<file path="src/rtl/wb_pkg.sv">
// Shared definitions for the Wishbone command bridge.
//   WB_AW / WB_DW / WB_SELW : Wishbone address, data and byte-select widths
//   TMO_W                   : width of the bus-phase wait counter
//   state_t                 : bridge FSM states
package wb_pkg;

  localparam int WB_AW   = 32;
  localparam int WB_DW   = 32;
  localparam int WB_SELW = 4;
  localparam int TMO_W   = 16;

  typedef enum logic [1:0] {
    IDLE = 2'd0,
    BUS  = 2'd1,
    RESP = 2'd2
  } state_t;

endpackage

</file>
<file path="src/rtl/wb_timeout_cnt.sv">
// Bus-phase wait counter.
//   clk, rst_n : clock and asynchronous active-low reset
//   clear      : restart counting from zero (entry into the bus phase)
//   enable     : count one waited cycle
//   limit      : value at which the phase is considered expired
//   expired    : counter currently equals limit
module wb_timeout_cnt
  import wb_pkg::*;
(
  input  logic             clk,
  input  logic             rst_n,
  input  logic             clear,
  input  logic             enable,
  input  logic [TMO_W-1:0] limit,
  output logic             expired
);

  logic [TMO_W-1:0] count;

  always_ff @(posedge clk or negedge rst_n) begin
    if (!rst_n) begin
      count <= '0;
    end else if (clear) begin
      count <= '0;
    end else if (enable) begin
      count <= count + 1'b1;
    end
  end

  assign expired = (count == limit);

endmodule

</file>
<file path="src/rtl/wb_cmd_master.sv">
// Command/response to Wishbone classic single-transfer master bridge.
//   CLK_I, RST_I          : clock, asynchronous active-low reset
//   cmd_*                 : valid/ready command channel (we, adr, dat, sel)
//   rsp_*                 : valid/ready response channel (dat, err)
//   ADR_O, DAT_O, SEL_O,
//   WE_O, CYC_O, STB_O    : Wishbone master outputs
//   DAT_I, ACK_I          : Wishbone slave read data and acknowledge
// One transaction at a time: IDLE accepts, BUS drives the cycle until ACK_I
// or TIMEOUT cycles elapse, RESP holds the result until it is consumed.
module wb_cmd_master
  import wb_pkg::*;
#(
  parameter int TIMEOUT = 255
) (
  input  logic               CLK_I,
  input  logic               RST_I,
  input  logic               cmd_valid,
  output logic               cmd_ready,
  input  logic               cmd_we,
  input  logic [WB_AW-1:0]   cmd_adr,
  input  logic [WB_DW-1:0]   cmd_dat,
  input  logic [WB_SELW-1:0] cmd_sel,
  output logic               rsp_valid,
  input  logic               rsp_ready,
  output logic [WB_DW-1:0]   rsp_dat,
  output logic               rsp_err,
  output logic [WB_AW-1:0]   ADR_O,
  output logic [WB_DW-1:0]   DAT_O,
  input  logic [WB_DW-1:0]   DAT_I,
  output logic               WE_O,
  output logic [WB_SELW-1:0] SEL_O,
  output logic               STB_O,
  output logic               CYC_O,
  input  logic               ACK_I
);

  // Counter runs 0..TIMEOUT-1, so the bus phase lasts exactly TIMEOUT cycles.
  localparam logic [TMO_W-1:0] LIMIT = TMO_W'(TIMEOUT - 1);

  state_t state, state_nxt;
  logic   accept;
  logic   ack_hit;
  logic   tmo_hit;
  logic   expired;

  // Gated by reset so cmd_ready is 0 while RST_I is low, 1 right after release.
  assign cmd_ready = (state == IDLE) & RST_I;
  assign accept    = cmd_valid & cmd_ready;

  // STB_O is high exactly in BUS, so ACK_I is only looked at there.
  assign ack_hit   = (state == BUS) & ACK_I;
  assign tmo_hit   = (state == BUS) & ~ACK_I & expired;

  assign CYC_O     = (state == BUS);
  assign STB_O     = (state == BUS);
  assign rsp_valid = (state == RESP);

  wb_timeout_cnt u_tmo (
    .clk     (CLK_I),
    .rst_n   (RST_I),
    .clear   (accept),
    .enable  ((state == BUS) & ~ACK_I),
    .limit   (LIMIT),
    .expired (expired)
  );

  always_ff @(posedge CLK_I or negedge RST_I) begin
    if (!RST_I) begin
      state <= IDLE;
    end else begin
      state <= state_nxt;
    end
  end

  always_comb begin
    state_nxt = state;
    case (state)
      IDLE:    if (accept) state_nxt = BUS;
      BUS:     if (ack_hit || tmo_hit) state_nxt = RESP;
      RESP:    if (rsp_ready) state_nxt = IDLE;
      default: state_nxt = IDLE;
    endcase
  end

  // Wishbone request registers: loaded on accept, held through BUS,
  // returned to zero once the cycle terminates.
  always_ff @(posedge CLK_I or negedge RST_I) begin
    if (!RST_I) begin
      ADR_O <= '0;
      DAT_O <= '0;
      SEL_O <= '0;
      WE_O  <= 1'b0;
    end else if (accept) begin
      ADR_O <= cmd_adr;
      DAT_O <= cmd_dat;
      SEL_O <= cmd_sel;
      WE_O  <= cmd_we;
    end else if (ack_hit || tmo_hit) begin
      ADR_O <= '0;
      DAT_O <= '0;
      SEL_O <= '0;
      WE_O  <= 1'b0;
    end
  end

  // Response registers: written only on the terminating edge, so they stay
  // stable for the whole RESP state. ACK wins over a simultaneous timeout.
  always_ff @(posedge CLK_I or negedge RST_I) begin
    if (!RST_I) begin
      rsp_dat <= '0;
      rsp_err <= 1'b0;
    end else if (ack_hit) begin
      rsp_dat <= WE_O ? '0 : DAT_I;
      rsp_err <= 1'b0;
    end else if (tmo_hit) begin
      rsp_dat <= '0;
      rsp_err <= 1'b1;
    end
  end

endmodule

</file>
<file path="config.mk">
export PLATFORM = asap7
export DESIGN_NAME = wb_cmd_master
export DESIGN_NICKNAME = d
export VERILOG_FILES = /design/src/rtl/wb_pkg.sv /design/src/rtl/wb_timeout_cnt.sv /design/src/rtl/wb_cmd_master.sv
export SDC_FILE = /design/constraint.sdc
export NUM_CORES = 1
export LEC_CHECK = 0
export ABC_AREA = 1
export BUFFER_PORTS_ARGS = -buffer_cell BUFx2_ASAP7_75t_R
export CORE_ASPECT_RATIO = 1.1
export CORE_MARGIN = 0.5
export CORE_UTILIZATION = 53
export CORNER = TC
export CTS_BUF_LIST = BUFx2_ASAP7_75t_R
export CTS_CLUSTER_SIZE = 25
export DETAILED_ROUTE_END_ITERATION = 10
export PLACE_DENSITY = 0.84
export RECOVER_POWER = 25
export REMOVE_ABC_BUFFERS = 1
export SYNTH_ARGS = -nofsm -noshare
export SYNTH_HDL_FRONTEND = slang
export SYNTH_SLANG_ARGS = --single-unit
</file>
<file path="constraint.sdc">
# times in ps, capacitances in fF
create_clock -name CLK_I -period 405 [get_ports CLK_I]
set_input_delay 81 -clock CLK_I [delete_from_list [all_inputs] [get_ports CLK_I]]
set_output_delay 81 -clock CLK_I [all_outputs]
set_load 2 [all_outputs]
</file>
# ---- After elaboration in Yosys (flattened, before gate mapping)
# Cells that the tools add are included.
dict set report word_totals {
  ff_bits 120
  input_bits 106
  out_inout_bits 106
  elab_cells 45
}
dict set report classes {
  add_sub_neg 1
  n_eq_ne 6
  n_mux 18
  bitwise 6
  reduce_logical 6
}
# operator n
set op_table {}
lappend op_table {{two-way mux 32 bit} 6}
lappend op_table {{two-way mux 16 bit} 2}
lappend op_table {{adder 16 x 1 -> 16 bit (second input constant)} 1}
lappend op_table {{== test 16 x 8 -> 1 bit (second input constant)} 1}
lappend op_table {{two-way mux 4 bit} 2}
lappend op_table {{two-way mux 2 bit} 3}
lappend op_table {{one-hot mux 2 bit (3 select lines)} 1}
lappend op_table {{nonzero test 2 bit} 3}
lappend op_table {{bitwise AND 1 bit} 5}
lappend op_table {{two-way mux 1 bit} 4}
lappend op_table {{!= test 2 x 1 -> 1 bit (second input constant)} 2}
lappend op_table {{AND reduction 3 bit} 1}
lappend op_table {{== test 2 x 1 -> 1 bit (second input constant)} 1}
lappend op_table {{== test 2 bit (second input constant)} 1}
lappend op_table {{zero test 2 bit} 1}
lappend op_table {{!= test 2 bit (second input constant)} 1}
lappend op_table {{logical OR 1 bit} 1}
lappend op_table {{inverter 1 bit} 1}

# ---- Logic depth before layout (Yosys ltp)
dict set report depth {
  word_depth 6
  depth_mapped 9
}

# ---- Hierarchy
# A second synthesis with hierarchy kept.
dict set report unflattened {
  cells_unflattened 642
  area_unflattened_um2 95.834
}
# mod instances cells_per_inst area_per_inst_um2 seq_area_each_um2
set modules_own_cells {}
lappend modules_own_cells {wb_cmd_master 1 498 76.822 39.424}
lappend modules_own_cells {wb_timeout_cnt 1 144 19.012 6.065}

# ---- Least setup slack after synthesis
# Ideal clock, no wire load.
dict set report synth_timing {
  path_type {register -> register}
  start {reg state[1]}
  end {reg ADR_O[21]}
  setup_ps 26.9
  arrival_time_ps 272.3
  t_required_ps 378.1
  setup_slack_ps 105.7
  path_stages_with_launch 10
  cell_sequence {DFFASRHQNx1 INVx2 NOR2x2 NAND2x2 NOR2x1 AOI21x1 NAND2x2 BUFx6f BUFx6f OAI21x1}
}
dict set report synth_via {
  elab_chain_cells 5
  elab_cells_between_ends 10
  cone_classes {eq/ne (1); mux (1); bitwise (5); reduce/logical (3)}
}
# element line_no
set synth_lines {}
lappend synth_lines {{start, declared} wb_cmd_master.sv:40} ;# state_t state, state_nxt;
lappend synth_lines {{start signal, assigned} wb_cmd_master.sv:71} ;# state <= state_nxt;
lappend synth_lines {{== test 2 x 1 -> 1 bit (*)} n/a}
lappend synth_lines {{net CYC_O} wb_cmd_master.sv:33} ;# output logic CYC_O,
lappend synth_lines {{bitwise AND 1 bit (2 in a row)} wb_cmd_master.sv:52} ;# assign tmo_hit = (state == BUS) & ~ACK_I & expired;
lappend synth_lines {{logical OR 1 bit (*)} wb_cmd_master.sv:98} ;# end else if (ack_hit || tmo_hit) begin
lappend synth_lines {{nonzero test 2 bit (no line) (*)} n/a}
lappend synth_lines {{end signal, assigned} wb_cmd_master.sv:94} ;# ADR_O <= cmd_adr;
lappend synth_lines {{end, declared} wb_cmd_master.sv:27} ;# output logic [WB_AW-1:0] ADR_O,
# The timed path passes the listed nets; every way through them passes the cells marked *.
# A chain may end at the register's enable or synchronous reset.

# ---- Worst setup path after layout
dict set report layout_timing {
  start {reg state[1]}
  end {reg DAT_O[14]}
}
dict set report layout_via {
  elab_chain_cells 5
  elab_cells_between_ends 10
  cone_classes {eq/ne (1); mux (1); bitwise (5); reduce/logical (3)}
}
# element line_no
set layout_lines {}
lappend layout_lines {{== test 2 x 1 -> 1 bit} {wb_cmd_master.sv:51, wb_cmd_master.sv:52}}
lappend layout_lines {{bitwise AND 1 bit (2 in a row)} wb_cmd_master.sv:52}
lappend layout_lines {{logical OR 1 bit} wb_cmd_master.sv:98}
lappend layout_lines {{nonzero test 2 bit (no line)} n/a}
lappend layout_lines {{end signal, assigned} wb_cmd_master.sv:95} ;# DAT_O <= cmd_dat;
lappend layout_lines {{end, declared} wb_cmd_master.sv:28} ;# output logic [WB_DW-1:0] DAT_O,
# Several ways; a longest one is shown, not always the timed one.

==> flow_summary.toml <==
[run_status]
outcome = "completed"

[power]
internal_power_mw = 0.7033
pwr-share-seq_pct = 45.0
switching_share_pct = 39.29
p_sw_mw = 0.4551
pwr-share-comb_pct = 39.2
power_leakage_nw = 69.31
power_density_mw_per_mm2 = 10900
pwr-share-clk_pct = 15.9
irDropWorstVdd_uv = 2844
total_power_mw = 1.158

[finish]
design_area_sq_um = 106.3
syn_to_final_growth_pct = 29.36
utilization_pct = 69.33
drive_above_1_share_pct = 29.47
antenna_cells = 0
nNetsFinal = 1001
fillers = 832

[route]
wirelength_um = 1614
drtPass1Iterations = 4
drc = 0
routedWlPerCell_um = 1.611
vias_per_cell = 5.985
num_vias = 5997
ant_nets = 0
dr.first_iter.drc_count = 202

[synthesis]
ys_warn_count = 1
synthTopCellsByCount = "DFFASRHQNx1 (120), INVx1 (116), NAND2x1 (90)"
syn-instance-count = 566
ys_types = 24
yosys_register_bits = 120
synth_top_area_share_pct = 55.38
syn_area_sq_um = 82.14
synth_area_leader_cell = "DFFASRHQNx1"
ys.flop_type = "DFFASRHQNx1"
syn_area_per_cell_sq_um = 0.1451
synth.most_common_cell = "DFFASRHQNx1"
postSynth.asyncResetShare_pct = 100.0
ys_seq_area_share_pct = 55.38
synth_area_leaders = "DFFASRHQNx1 (55%), OAI21x1 (11%), NAND2x1 (9.6%)"

[critical_path]
crit_fanout = 69
crit_type = "reg -> reg"
cp.required_ps = 462
slowest_stage = "DFFASRHQNx1"
crit_path_end_kind = "flop"
start_kind = "flop"
crit_chain = "INVx2 > NOR2x2 > NAND2x2 > NOR2x1 > AOI21x1 > NAND2x2 > BUFx6f > OAI21x1"
path_delay_family = "flip-flops"
crit_buf_inv = 2
cpMostUsedCell = "NAND2x2"
arrival_ps = 413
regToRegSetupSlack_ps = 49
critical-path-max-stage-delay_ps = 82

[clock_tree]
cts_setup_buffers = 0
cts_buffer_depth = 2
ctsHoldBuffers = 0
cts_resized = 0
clkTransAtPathRegs_ps = 35
root_buffer = "BUFx2"
htreeDepth = 4
clk_latency_ps = 81
cts.sinks = 120
cts-buffers-inserted = 17
cts_tree = "built"

[floorplan]
die-height_um = 14.06
rows = 48
start_util_pct = 53.60
die_w_um = 12.87
dieArea_sq_um = 180.9
core_sq_um = 153.3
io-pin-count = 212

[sta]
post-route-period-util_pct = 87.94
setup_violations = 0
layout_setup_ws_ps = 48.85
fmax_mhz = 2808
period_needed_ps = 356.2
rsz0062_at_grt = "false"
drv_slew = 0
tightest_slew_ps = 262.6
hold_viol = 0
relSlewSlack_pct = 17.94
clock_skew_ps = 7.513

[global_routing]
first_global_vias = 5600
grt_overflow = 0
grt_pass1_wl_um = 2571
grt_max_degree = 73
grt_use_total_pct = 11.19

[placement]
port_buffers = 211
gp_congestion = 0.5753
hpwl_um = 1205
dp_slack_ps = 91.24
place_area_sq_um = 104.1

[flow_run]
max_cap_viol_count = 0

[worst_hold_path]
hold_path_class = "in -> reg"
[state kept, by name, summed over array words and instances, names as in the netlist]
signal and flops:
u_tmo.count 16, state 2, SEL_O 4, ADR_O 32, WE_O 1, rsp_dat 32, rsp_err 1, DAT_O 32
[per-stage QoR]
step                TNS [ps]  hold slack (ps)  cells
floorplan             -12838            54.86    658
global placement           0            56.57    972
detailed placement         0            56.59    972
CTS                        0            11.50   1002
global route               0            3.865   1002
finish                     0            14.04   1002
[power by group through the flow]
stage / registers [mW] / logic, mW / clock network [mW]
global placement: 0.529 / 0.450 / 0
CTS: 0.521 / 0.455 / 0.186
floorplan: 0.528 / 0.272 / 0
detailed placement: 0.531 / 0.454 / 0
finish: 0.521 / 0.454 / 0.184
global route: 0.528 / 0.475 / 0.199
[cell usage in the layout (no fill, tap or decap), types with 3 or more instances in the layout]
master and count:
BUFx3 3, OA21x2 3, AND3x1 47, NOR2x1 21, AO21x1 33, DFFASRHQNx1 120
TIEHIx1 120, INVx2 8, AOI21x1 3, AND2x2 10, INVx1 116, OAI21x1 76
BUFx2 232, NOR3x1 4, OR4x1 3, NAND2x1 90
[routing by layer]
layer  wire length [um]  share of wire [%]  GRT usage (%)  vias to the layer above
M6                    0                  0              0                        0
M3                  802                 50          22.00                      441
M7                    0                  0              0                        -
M2                  504                 31          23.63                     3102
M4                  162                 10          3.448                      174
M5                  144                8.9          6.504                        0
M1                    -                  -              -                     2280
[worst register-to-register path, stage by stage, from the launching register on]
cell and delay (ps):
DFFASRHQNx1 82, INVx2 19, NOR2x2 16, NAND2x2 32, NOR2x1 21, AOI21x1 23, NAND2x2 12, BUFx6f 33
OAI21x1 97
[kinds of logic after synthesis]
group,share of synthesized area (%)
simple gates,20.34
buf+inv,8.910
flops,55.38
compound gates,15.32
other cells,0.05325
[final timing paths]
path / from / endpoint / depth (start not counted)
setup / recovery: state[1]$_DFFE_PN0P_ / DAT_O[14]$_DFFE_PN0P_ / 8
hold / removal: cmd_dat[26] / DAT_O[26]$_DFFE_PN0P_ / 3
setup reg to reg: state[1]$_DFFE_PN0P_ / DAT_O[14]$_DFFE_PN0P_ / 8
hold reg to reg: DAT_O[18]$_DFFE_PN0P_ / DAT_O[18]$_DFFE_PN0P_ / 1
max in group asynchronous: RST_I / u_tmo.count[9]$_DFFE_PN0P_ / 3
min in group asynchronous: RST_I / u_tmo.count[5]$_DFFE_PN0P_ / 2
[layout make-up]
cell class / count / area (sq um) / share of cell area, %
clock buffer: 19 / 1.385 / 1.304
clock inverter: 11 / 0.7727 / 0.7272
inverter: 118 / 5.190 / 4.885
multi-input combinational: 300 / 29.29 / 27.57
sequential: 120 / 45.49 / 42.81
tap: 96 / 2.799 / 2.634
tie: 120 / 5.249 / 4.940
timing repair buffer: 218 / 16.08 / 15.13
(Power assumes the default switching activity.)
